**src/rtl/hb_pkt_parser.sv**
```systemverilog
// ---------------------------------------------------------------------------
// hb_pkt_parser
// Parses heartbeat packets arriving on a valid/ready word stream and hands
// the accepted cluster-head fields to the known-CH table.
//
// Packet: W0 {type[15:12], rsvd[11:8], round[7:0]}, W1 sender ID, W2 CH ID,
//         W3 hops, W4 QValue, and with HBP_CHECKSUM_EN defined a sixth word
//         W5 = W0^W1^W2^W3^W4.
//
// Ports
//   clk, nrst            clock (rising edge), async active-high reset
//   rx_data/valid/last   input word stream, rx_ready back-pressure
//   my_ID                this node's ID (quasi-static)
//   fCH_ID/Hops/QValue   fields of the last accepted heartbeat
//   en_KCH               1-cycle strobe: fCH_* hold a new heartbeat
//   HB_reset             1-cycle strobe: new round, downstream table clears
//   pkt_drop             1-cycle strobe: packet rejected
//   hb_count             heartbeats emitted in the current round (sat. 255)
//
// Configuration macro: HBP_CHECKSUM_EN (adds the CHK state and W5 check).
// ---------------------------------------------------------------------------
module hb_pkt_parser #(
    parameter int WORD_WIDTH = 16
) (
    input  logic                  clk,
    input  logic                  nrst,
    input  logic [WORD_WIDTH-1:0] rx_data,
    input  logic                  rx_valid,
    input  logic                  rx_last,
    output logic                  rx_ready,
    input  logic [WORD_WIDTH-1:0] my_ID,
    output logic [WORD_WIDTH-1:0] fCH_ID,
    output logic [WORD_WIDTH-1:0] fCH_Hops,
    output logic [WORD_WIDTH-1:0] fCH_QValue,
    output logic                  en_KCH,
    output logic                  HB_reset,
    output logic                  pkt_drop,
    output logic [7:0]            hb_count
);

    // Packet-word states are encoded contiguously from IDLE so that
    // "inside a packet" is a single magnitude compare against ST_LAST.
    localparam logic [3:0] ST_IDLE  = 4'd0;
    localparam logic [3:0] ST_SRC   = 4'd1;
    localparam logic [3:0] ST_CHID  = 4'd2;
    localparam logic [3:0] ST_HOPS  = 4'd3;
    localparam logic [3:0] ST_QV    = 4'd4;
`ifdef HBP_CHECKSUM_EN
    localparam logic [3:0] ST_CHK   = 4'd5;
    localparam logic [3:0] ST_LAST  = ST_CHK;
`else
    localparam logic [3:0] ST_LAST  = ST_QV;
`endif
    localparam logic [3:0] ST_ROUND = 4'd6;
    localparam logic [3:0] ST_EMIT  = 4'd7;
    localparam logic [3:0] ST_FLUSH = 4'd8;

    localparam logic [WORD_WIDTH-1:0] HOPS_INVALID = {WORD_WIDTH{1'b1}};

`ifdef HBP_CHECKSUM_EN
    // Running XOR checksum step.
    function automatic logic [WORD_WIDTH-1:0] csum_fold(
        input logic [WORD_WIDTH-1:0] acc,
        input logic [WORD_WIDTH-1:0] word
    );
        return acc ^ word;
    endfunction

    logic [WORD_WIDTH-1:0] r_csum;
`endif

    logic [3:0]            r_state;
    logic                  r_rx_ready;
    logic                  r_en_kch;
    logic                  r_hb_reset;
    logic                  r_pkt_drop;
    logic [WORD_WIDTH-1:0] r_fch_id;
    logic [WORD_WIDTH-1:0] r_fch_hops;
    logic [WORD_WIDTH-1:0] r_fch_qv;
    logic [7:0]            r_hb_count;
    logic [7:0]            r_round;
    logic                  r_round_vld;
    logic [7:0]            r_pkt_round;
    logic [WORD_WIDTH-1:0] r_pkt_chid;
    logic [WORD_WIDTH-1:0] r_pkt_hops;
    logic [WORD_WIDTH-1:0] r_pkt_qv;
    logic                  r_bad;

    logic [3:0]            w_next_state;
    logic                  w_xfer;
    logic                  w_in_pkt;
    logic                  w_is_final;
    logic                  w_word_bad;
    logic                  w_bad;
    logic                  w_drop;
    logic                  w_accept;
    logic                  w_new_round;
    logic                  w_cnt_clr;
    logic                  w_cnt_inc;

    // Per-word validity checks and packet outcome decode.
    always_comb begin
        w_xfer     = rx_valid & r_rx_ready;
        w_in_pkt   = (r_state <= ST_LAST);
        w_is_final = (r_state == ST_LAST);
        case (r_state)
            ST_IDLE: w_word_bad = (rx_data[15:12] != 4'h1);
            ST_SRC:  w_word_bad = (rx_data == my_ID);
            ST_HOPS: w_word_bad = (rx_data == HOPS_INVALID);
`ifdef HBP_CHECKSUM_EN
            ST_CHK:  w_word_bad = (rx_data != r_csum);
`endif
            default: w_word_bad = 1'b0;
        endcase
        // W0 starts a fresh packet, so the sticky flag from the last one is ignored.
        if (r_state == ST_IDLE) begin
            w_bad = w_word_bad;
        end else begin
            w_bad = r_bad | w_word_bad;
        end
        w_drop   = 1'b0;
        w_accept = 1'b0;
        if (w_xfer && w_in_pkt) begin
            if (w_is_final) begin
                w_drop   = ~rx_last | w_bad;
                w_accept = rx_last & ~w_bad;
            end else begin
                w_drop   = rx_last;
                w_accept = 1'b0;
            end
        end else begin
            w_drop   = 1'b0;
            w_accept = 1'b0;
        end
        w_new_round = ~r_round_vld | (r_pkt_round != r_round);
        w_cnt_clr   = w_accept & w_new_round;
        w_cnt_inc   = (r_state == ST_ROUND);
    end

    // Next-state logic: one packet state per transferred word.
    always_comb begin
        w_next_state = r_state;
        if (w_in_pkt) begin
            if (w_xfer) begin
                if (w_is_final) begin
                    if (!rx_last) begin
                        w_next_state = ST_FLUSH;
                    end else if (w_bad) begin
                        w_next_state = ST_IDLE;
                    end else begin
                        w_next_state = ST_ROUND;
                    end
                end else if (rx_last) begin
                    w_next_state = ST_IDLE;
                end else begin
                    w_next_state = r_state + 4'd1;
                end
            end else begin
                w_next_state = r_state;
            end
        end else begin
            case (r_state)
                ST_ROUND: w_next_state = ST_EMIT;
                ST_EMIT:  w_next_state = ST_IDLE;
                ST_FLUSH: begin
                    if (w_xfer && rx_last) begin
                        w_next_state = ST_IDLE;
                    end else begin
                        w_next_state = ST_FLUSH;
                    end
                end
                default:  w_next_state = ST_IDLE;
            endcase
        end
    end

    // State register, registered ready and the three output strobes.
    always_ff @(posedge clk or posedge nrst) begin
        if (nrst) begin
            r_state    <= ST_IDLE;
            r_rx_ready <= 1'b0;
            r_pkt_drop <= 1'b0;
            r_hb_reset <= 1'b0;
            r_en_kch   <= 1'b0;
        end else begin
            r_state    <= w_next_state;
            r_rx_ready <= (w_next_state != ST_ROUND) && (w_next_state != ST_EMIT);
            r_pkt_drop <= w_drop;
            r_hb_reset <= w_cnt_clr;
            r_en_kch   <= w_cnt_inc;
        end
    end

    // Capture packet fields and the sticky reject flag as words arrive.
    always_ff @(posedge clk or posedge nrst) begin
        if (nrst) begin
            r_bad       <= 1'b0;
            r_pkt_round <= 8'h00;
            r_pkt_chid  <= {WORD_WIDTH{1'b0}};
            r_pkt_hops  <= {WORD_WIDTH{1'b0}};
            r_pkt_qv    <= {WORD_WIDTH{1'b0}};
`ifdef HBP_CHECKSUM_EN
            r_csum      <= {WORD_WIDTH{1'b0}};
`endif
        end else if (w_xfer && w_in_pkt) begin
            r_bad <= w_bad;
            case (r_state)
                ST_IDLE: r_pkt_round <= rx_data[7:0];
                ST_CHID: r_pkt_chid  <= rx_data;
                ST_HOPS: r_pkt_hops  <= rx_data;
                ST_QV:   r_pkt_qv    <= rx_data;
                default: r_pkt_qv    <= r_pkt_qv;
            endcase
`ifdef HBP_CHECKSUM_EN
            if (r_state == ST_IDLE) begin
                r_csum <= rx_data;
            end else begin
                r_csum <= csum_fold(r_csum, rx_data);
            end
`endif
        end
    end

    // Round tracking and saturating heartbeat counter.
    always_ff @(posedge clk or posedge nrst) begin
        if (nrst) begin
            r_round     <= 8'h00;
            r_round_vld <= 1'b0;
            r_hb_count  <= 8'h00;
        end else begin
            if (w_cnt_clr) begin
                r_round     <= r_pkt_round;
                r_round_vld <= 1'b1;
            end
            if (w_cnt_clr && w_cnt_inc) begin
                r_hb_count <= 8'd1;
            end else if (w_cnt_clr) begin
                r_hb_count <= 8'd0;
            end else if (w_cnt_inc && (r_hb_count != 8'hFF)) begin
                r_hb_count <= r_hb_count + 8'd1;
            end
        end
    end

    // Publish the heartbeat fields on the ROUND->EMIT step; held otherwise.
    always_ff @(posedge clk or posedge nrst) begin
        if (nrst) begin
            r_fch_id   <= {WORD_WIDTH{1'b0}};
            r_fch_hops <= HOPS_INVALID;
            r_fch_qv   <= {WORD_WIDTH{1'b0}};
        end else if (r_state == ST_ROUND) begin
            r_fch_id   <= r_pkt_chid;
            r_fch_hops <= r_pkt_hops;
            r_fch_qv   <= r_pkt_qv;
        end
    end

    assign rx_ready   = r_rx_ready;
    assign pkt_drop   = r_pkt_drop;
    assign HB_reset   = r_hb_reset;
    assign en_KCH     = r_en_kch;
    assign fCH_ID     = r_fch_id;
    assign fCH_Hops   = r_fch_hops;
    assign fCH_QValue = r_fch_qv;
    assign hb_count   = r_hb_count;

endmodule

```
**config.mk**
```make
export PLATFORM = asap7
export DESIGN_NAME = hb_pkt_parser
export DESIGN_NICKNAME = d
export VERILOG_FILES = /design/src/rtl/hb_pkt_parser.sv
export SDC_FILE = /design/constraint.sdc
export NUM_CORES = 1
export LEC_CHECK = 0
export BUFFER_PORTS_ARGS = -buffer_cell BUFx2_ASAP7_75t_R
export CORE_MARGIN = 1
export CORE_UTILIZATION = 52
export CORNER = TC
export CTS_CLUSTER_DIAMETER = 10
export DETAILED_ROUTE_END_ITERATION = 10
export PLACE_DENSITY = 0.89
export SYNTH_ARGS = -nofsm -noshare
export SYNTH_HDL_FRONTEND = slang
export SYNTH_SLANG_ARGS = --single-unit
```
**constraint.sdc**
```tcl
# times in ps, capacitances in fF
create_clock -name clk -period 530 [get_ports clk]
set_clock_uncertainty 20 [all_clocks]
set_input_delay 0 -clock clk [delete_from_list [all_inputs] [get_ports clk]]
set_output_delay 0 -clock clk [all_outputs]
set_load 2 [all_outputs]
```
# Yosys cells after proc, flatten, opt, wreduce, memory -nomap -nowiden
# Cells that the tools add are included.
# Widths: inputs -> output; s select.
# totals
regBits	130
in_bits	36
output_inout_bits	60
wordCells	69
# classes
addsub	2
n_lt_le_gt_ge	1
eq_ne	13
n_mux	17
bitwise	9
n_reduce_logical	11
# op_table
op	n
$mux 4	6
$mux 8	3
$eq 16x16->1	1
$eq 16x16->1 const B	1
$add 8x1->8 const B	1
$eq 4x2->1 const B	2
$eq 4x3->1 const B	2
$ne 4x3->1 const B	2
$ne 8x8->1	1
$ne 8x8->1 const B	1
$pmux 4 s2	1
$reduce_and 2->1	4
$logic_and 1x1->1	5
$mux 1	5
$add 4x1->4 const B	1
$eq 4x1->1 const B	1
$eq 4x4->1 const B	1
$le 4x3->1 const B	1
$logic_not 4->1	1
$ne 4x1->1 const B	1
$and 1x1->1	3
$mux 3	1
$not 1->1	3
$or 1x1->1	3
2 further kinds	2

# Logic depth before layout (Yosys ltp)
# Gate-level depths: netlist of run 1.
# logic_depth
word_depth	11
mapped_depth	8
ltp_nobuf	7

# Worst setup path after synthesis of run 1
# Ideal clock, no wire load.
# synth_path
kind	reg-to-reg
from	register r_hb_count[2] (netlist: hb_count[2])
to	register r_hb_count[4] (netlist: hb_count[4])
setup_time_ps	18.7
arrival_ps	273.8
required_ps	491.3
setup_slack_ps	217.5
path_stages_with_launch	7
path_buffers	0
period_less_slack_ps	312.5
path_cell_list	DFFASRHQNx1 -> OR4x1 -> OR5x1 -> NAND3x2 -> OR4x1 -> XNOR2x1 -> AND2x2
# synth_between
elab_chain_cells	4
word_cells_on_any_way	7
cone_classes	1 x add/sub; 1 x eq/ne; 3 x mux; 2 x reduce/logical
# synth_lines
element	line_no	source
start, declared	80	logic [7:0] r_hb_count;
start signal, assigned	240	r_hb_count <= r_hb_count + 8'd1;
$add 8x1->8	240	
$mux 8	239	end else if (w_cnt_inc && (r_hb_count != 8'hFF)) begin
$mux 8	237	end else if (w_cnt_clr) begin
$mux 8	235	if (w_cnt_clr && w_cnt_inc) begin
# Parallel ways exist; a longest one is shown, timed or not. The select of a mux whose other input is x is not followed.
# A chain may end at the register's enable or synchronous reset.

# Final worst setup path of run 1
# layout_path
from	register r_state[1]
to	register r_bad
# layout_between
elab_chain_cells	4
word_cells_on_any_way	8
cone_classes	1 x order compare; 2 x eq/ne; 2 x mux; 1 x bitwise; 2 x reduce/logical
# layout_lines
element	line_no	source
start, declared	72	logic [3:0] r_state;
start signal, assigned	186	r_state <= w_next_state;
$eq 4x2->1, or another cell as far along	106	case (r_state)
$pmux 1 s3	106	
$or 1x1->1	119	w_bad = r_bad | w_word_bad;
$mux 1	116	if (r_state == ST_IDLE) begin
end signal, assigned	206	r_bad <= w_bad;
end, declared	87	logic r_bad;
# Parallel ways exist; a longest one is shown, timed or not.

==> run_results.csv, run 1 <==
group,metric,value,unit
run_status,status,"complete, no violations",
grt,grt_pass1_wl,3.07,mm
floorplanning,die_h,15.2,um
clock_network,ctsHoldBuffers,106,
synthesis,synth_seq_cells,130,
clock_network,cts_tree,"built",
timing,min_period,445,ps
timing,holdWs,2.50,ps
floorplanning,die_area,230,um2
placed_design,post-place-ws,148,ps
power,seqPwrFrac,40.0,%
drt,drt_first_pass_iters,4,
drt,vias_per_cell,6.48,
timing,slew_violations,0,
power,clockPowerShare,21.1,%
finish,syn_to_final_growth,29.9,%
finish,antenna_cells,0,
synthesis,synth_common_cells,"130 x DFFASRHQNx1, 113 x NAND2x1, 112 x OA21x2, 71 x INVx1, 20 x BUFx2",
power,power_density,12100,nW/um2
synthesis,async_reset_ff_share,100,%
synthesis,syn-mean-instance-area,0.156,um2
timing,setup_violations,0,
finish,fin_util,68.7,%
synthesis,yosys.area.top_type,"DFFASRHQNx1",
timing,timing.final.crit_share,84.0,%
synthesis,syn-instance-count,577,
timing,grt_setup_unrepaired,"no",
clock_network,cts_setup_buffers,0,
synthesis,ys_warn_count,1,
clock_network,insertion_delay,84,ps
power,p_int,0.941,mW
power,p_sw,0.472,mW
clock_network,max-clock-path-buffers,2,
power,p_comb_share,38.9,%
floorplanning,start_util,52.9,%
floorplanning,die_x,15.2,um
synthesis,synth_area_leaders,"DFFASRHQNx1 55%, OA21x2 13%, NAND2x1 11%",
critical_path,required,574,ps
power,peakVddDrop,3.83,mV
grt,overflow,0,
synthesis,synth_top_cell_area_share,54.8,%
clock_network,clock-sinks,130,
floorplanning,coreArea,170,um2
power,switching_share,33.4,%
job,drv_cap,0,
power,p_leak,84.2,nW
timing,postLayoutSetupSlackWorst,84.9,ps
synthesis,mappedNetlistArea,90.0,um2
synthesis,synth_most_common_cell,"DFFASRHQNx1",
grt,grt_usage,10.8,%
finish,layout-drive-gt1-share,44.1,%
drt,ant_nets,0,
timing,finalHoldViolCount,0,
drt,routedWlPerCell,1.93,um
min_path,hold_class,"in -> reg",
placed_design,io_buffers,95,
placed_design,hpwl,1.21,mm
clock_network,cts_buffers,17,
synthesis,synth_seq_area_share,54.8,%
critical_path,worstSetupStartpointType,"flop",
timing,timing.setup.tns,0,ps
timing,worst_pin_slew,279,ps
drt,drt-initial-drc-count,142,
clock_network,htree_num_levels,4,
critical_path,worstPathArrival,489,ps
finish,nNetsFinal,942,
grt,grt_pass1_vias,5943,
drt,drt_wl_total,1.96,mm
clock_network,root_buffer,"BUFx4",
drt,drc_errors,0,
timing,relSlewSlack,12.8,%
floorplanning,io_pins,96,
synthesis,synth_cell_types,33,
timing,fmax,2250,MHz
clock_network,clk_pin_slew,15,ps
critical_path,path_max_fanout,13,
grt,grt_start_max_net_pins,69,
drt,vias,6579,
critical_path,worstSetupEndpointType,"flop",
floorplanning,rows,48,
synthesis,synth-main-ff-cell,"DFFASRHQNx1",
critical_path,crit_type,"reg -> reg",
placed_design,place_congestion,0.588,
## worst paths after layout
path,from,endpoint,slack (ps),cells after the start
max,r_state[1],r_bad,85,10
min,rx_data[1],r_pkt_chid[1],3,6
max reg2reg,r_state[1],r_bad,85,10
min reg2reg,r_round_vld,r_round_vld,36,1
max in group asynchronous,nrst,fCH_Hops[0],384,8
min in group asynchronous,nrst,r_pkt_chid[4],16,8
## per-layer routing
| layer | track usage (%) | up-vias | wire (um) |
|---|---|---|---|
| M2 | 23.7 | 3553 | 632 |
| M6 | 0 | 0 | 4 |
| M5 | 4.99 | 2 | 117 |
| M7 | 0 | - | 0 |
| M3 | 21.3 | 534 | 966 |
| M4 | 3.16 | 99 | 242 |
| M1 | - | 2391 | - |
## state kept, by name (all words and copies together) (netlist names), 4 cells and up
| name | flops |
|---|---|
| fCH_Hops | 16 |
| fCH_ID | 16 |
| r_pkt_hops | 16 |
| hb_count | 8 |
| r_pkt_round | 8 |
| r_pkt_qv | 16 |
| r_pkt_chid | 16 |
| r_state | 4 |
| r_round | 8 |
| fCH_QValue | 16 |
## cells by family (layout without fill, tap and decap cells)
group,after synthesis,in the layout,synth area share (%)
AO/OA/AOI/OAI,162,162,19.0
XOR/XNOR,18,18,3.23
buffers and inverters,102,315,6.16
flip-flops,130,130,54.8
other,1,130,0.0486
AND/OR/NAND/NOR,164,164,16.8
## placed cells by master, fill, tap and decap left out, types with 2 or more instances in the layout
master,count
BUFx3,5
INVx4,5
NAND2x1,113
OR3x1,7
AOI21x1,15
INVx6,2
NAND3x2,2
AOI22x1,3
BUFx8,5
AND5x1,2
NOR2x1,4
DFFASRHQNx1,130
BUFx2,202
AND3x1,5
OR4x1,8
XOR2x2,9
BUFx10,17
TIEHIx1,130
AND2x2,15
INVx1,70
AO21x1,13
AND4x1,4
OA21x2,112
XNOR2x2,8
OA22x2,2
INVx3,5
OAI21x1,7
OA211x2,9
## final cells by class
type,instances,area (um2)
Fill cell,789,53.2
Sequential cell,130,49.3
Multi-Input combinational cell,344,35.1
Timing Repair Buffer,209,15.5
Tie cell,130,5.69
Clock buffer,22,4.27
Inverter,74,3.37
Tap cell,96,2.80
Clock inverter,10,0.889
## critical path, stage by stage, from the launching register on
cell and delay (ps):
DFFASRHQNx1 99, NOR2x1 74, AND2x2 52, OAI21x1 16, BUFx2 20, AND5x1 36
BUFx2 20, AND4x1 30, BUFx2 19, OA21x2 20, BUFx2 17
## through the flow
stage                     power (mW)  cells  area [um2]
after floorplan                0.987    706        95.6
after global placement          1.07    875         104
after detailed placement        1.08    875         104
after CTS                       1.41   1013         117
after global routing            1.46   1015         117
final                           1.41   1015         117
## power groups by stage
stage	combinational, mW	sequential, mW	clock [mW]
3_5_place_dp	0.508	0.570	0
6_report	0.550	0.566	0.298
4_1_cts	0.546	0.565	0.298
5_1_grt	0.575	0.573	0.308
2_1_floorplan	0.435	0.553	0
3_3_place_gp	0.503	0.569	0
(Power assumes the default switching activity.)
==> run 2: changes to the inputs <==
Settings changed: ABC_AREA set to 1, CORE_UTILIZATION 52 to 55.
Clock period 530 ps to 410 ps, I/O delays scaled along.
==> run 2 against run 1 <==
Net effect:
- sequential cell count unchanged
- die area down 1.5%
- hold slack better by 0.95 ps
- largest cell class unchanged
==> run_results.csv, run 2 <==
group,metric,value,unit
timing,worst_pin_slew,163,ps
timing,timing.setup.tns,0,ps
grt,grt_start_max_net_pins,68,
synthesis,ys_warn_count,1,
power,peakVddDrop,4.98,mV
run_status,status,"complete, no violations",
finish,fin_util,74.0,%
synthesis,mappedNetlistArea,93.5,um2
drt,drt_first_pass_iters,4,
power,p_leak,82.3,nW
placed_design,hpwl,1.31,mm
floorplanning,rows,47,
timing,finalHoldViolCount,0,
drt,ant_nets,0,
critical_path,cp_cell_sequence,"NOR2x2 -> BUFx4f -> AOI21x1 -> XOR2x2 -> NOR2x1 -> NAND2x1 -> NOR3x1 -> AOI21x1 -> BUFx6f -> AOI21x1 -> BUFx2 -> OAI21x1",
placed_design,place_congestion,0.581,
floorplanning,die_x,15.0,um
floorplanning,die_h,15.0,um
timing,setup_violations,0,
finish,syn_to_final_growth,30.3,%
clock_network,clk_pin_slew,15,ps
finish,nNetsFinal,1039,
clock_network,cts_tree,"built",
finish,fin_area,122,um2
finish,antenna_cells,0,
timing,timing.final.crit_share,99.7,%
synthesis,synth_top_cell_area_share,52.7,%
power,power_density,15100,nW/um2
synthesis,synth_cell_types,27,
critical_path,worstSetupStartpointType,"flop",
floorplanning,die_area,226,um2
critical_path,timing.critical_path.slowest_stage_cell,"DFFASRHQNx1",
finish,layout-drive-gt1-share,29.3,%
clock_network,max-clock-path-buffers,2,
timing,postLayoutSetupSlackWorst,1.22,ps
critical_path,required,445,ps
placed_design,post-place-ws,14.7,ps
drt,routedWlPerCell,1.96,um
min_path,hold_class,"in -> reg",
drt,drt-initial-drc-count,242,
drt,drt_wl_total,2.17,mm
placed_design,placed_area,108,um2
synthesis,synth_most_common_cell,"INVx1",
clock_network,cts_buffers,17,
power,total_power,1.84,mW
critical_path,cpMostUsedCell,"AOI21x1",
timing,fmax,2450,MHz
floorplanning,io_pins,96,
synthesis,synth_seq_cells,130,
clock_network,root_buffer,"BUFx4",
critical_path,worstSetupEndpointType,"flop",
grt,grt_usage,11.8,%
synthesis,synth_area_leaders,"DFFASRHQNx1 53%, AO21x1 11%, NOR2x1 8.5%",
critical_path,worstPathArrival,444,ps
critical_path,crit_type,"reg -> reg",
drt,vias,7215,
placed_design,io_buffers,95,
floorplanning,start_util,56.8,%
drt,drc_errors,0,
grt,overflow,0,
floorplanning,coreArea,164,um2
timing,min_period,409,ps
synthesis,yosys.area.top_type,"DFFASRHQNx1",
synthesis,syn-mean-instance-area,0.141,um2
job,drv_cap,0,
critical_path,path_max_fanout,6,
finish,final_cell_mix,"204 x BUFx2, 133 x INVx1, 130 x DFFASRHQNx1, 130 x TIEHIx1, 118 x AO21x1",
synthesis,synth-main-ff-cell,"DFFASRHQNx1",
clock_network,htree_num_levels,4,
clock_network,clock-sinks,130,
timing,relSlewSlack,49.0,%
synthesis,synth_common_cells,"135 x INVx1, 130 x DFFASRHQNx1, 118 x AO21x1, 91 x NOR2x1, 42 x AND3x1",
synthesis,syn-instance-count,663,
grt,grt_pass1_wl,3.36,mm
synthesis,async_reset_ff_share,100,%
grt,grt_pass1_vias,6457,
critical_path,slowest_delay,81,ps
synthesis,synth_seq_area_share,52.7,%
timing,slew_violations,0,
clock_network,insertion_delay,87,ps
finish,mostFrequentLayoutCell,"BUFx2",
drt,vias_per_cell,6.50,
run 2: area by class of cell:
class | instances | area [um2]
well taps | 94 | 2.74
fillers | 690 | 42.7
multi-input cells | 367 | 36.0
flip-flops and latches | 130 | 49.3
repair buffers | 221 | 16.8
clock inverters | 5 | 0.437
tie cells | 130 | 5.69
inverters | 136 | 6.02
clock buffers | 27 | 4.86
run 2: cell families (layout without fill, tap and decap cells):
kind of cell	Yosys count	after routing	synth area share, %
AO/OA/AOI/OAI	165	165	16.9
XOR/XNOR	22	22	3.77
buffers and inverters	165	389	8.81
flip-flops	130	130	52.7
other	1	130	0.0468
AND/OR/NAND/NOR	180	180	17.8
run 2: per-stage QoR:
step | std cells | hold WS, ps
6_report | 1110 | 3.45
4_1_cts | 1104 | 0.723
3_3_place_gp | 966 | 7.85
3_5_place_dp | 966 | 7.99
5_1_grt | 1110 | 0.628
2_1_floorplan | 792 | -12.1
run 2: timing repair:
action,in CTS,in global routing
hold buffers,106,0
endpoints found under the hold margin,134,0
endpoints found under the setup margin,0,19
setup buffers,0,6
run 2: where the power goes:
group	internal (mW)	switching [mW]	total, mW	leakage, nW
sequential	0.564	0.0896	0.654	21.3
clock	0.244	0.152	0.397	7.59
combinational	0.360	0.429	0.789	53.4
total	1.17	0.671	1.84	82.3
run 2: path summary, 6_finish.rpt:
| check | start | endpoint | slack [ps] | cells after the start |
|---|---|---|---|---|
| min in group asynchronous | nrst | r_pkt_hops[10] | 14 | 8 |
| max in group asynchronous | nrst | fCH_Hops[12] | 264 | 8 |
| worst max register to register | r_state[0] | r_state[1] | 1 | 12 |
| worst max-delay path | r_state[0] | r_state[1] | 1 | 12 |
| worst min-delay path | rx_data[1] | r_pkt_qv[1] | 3 | 6 |
| worst min register to register | r_round_vld | r_round_vld | 43 | 1 |
run 2: routing by layer:
layer	track usage (%)	share of wire, %	vias up	wire, um
M4	2.80	14	99	314
M5	4.56	5.5	0	120
M1	-	-	2608	-
M3	23.6	49	722	1070
M7	0	0	-	0
M2	27.0	31	3786	666
M6	0	0	0	0
run 2: critical path: cells and delay by family (launching register included):
kind | cells | cell delay [ps]
compound gates | 4 | 78
xor+xnor | 1 | 36
buf+inv | 3 | 83
flops | 1 | 81
simple gates | 4 | 74
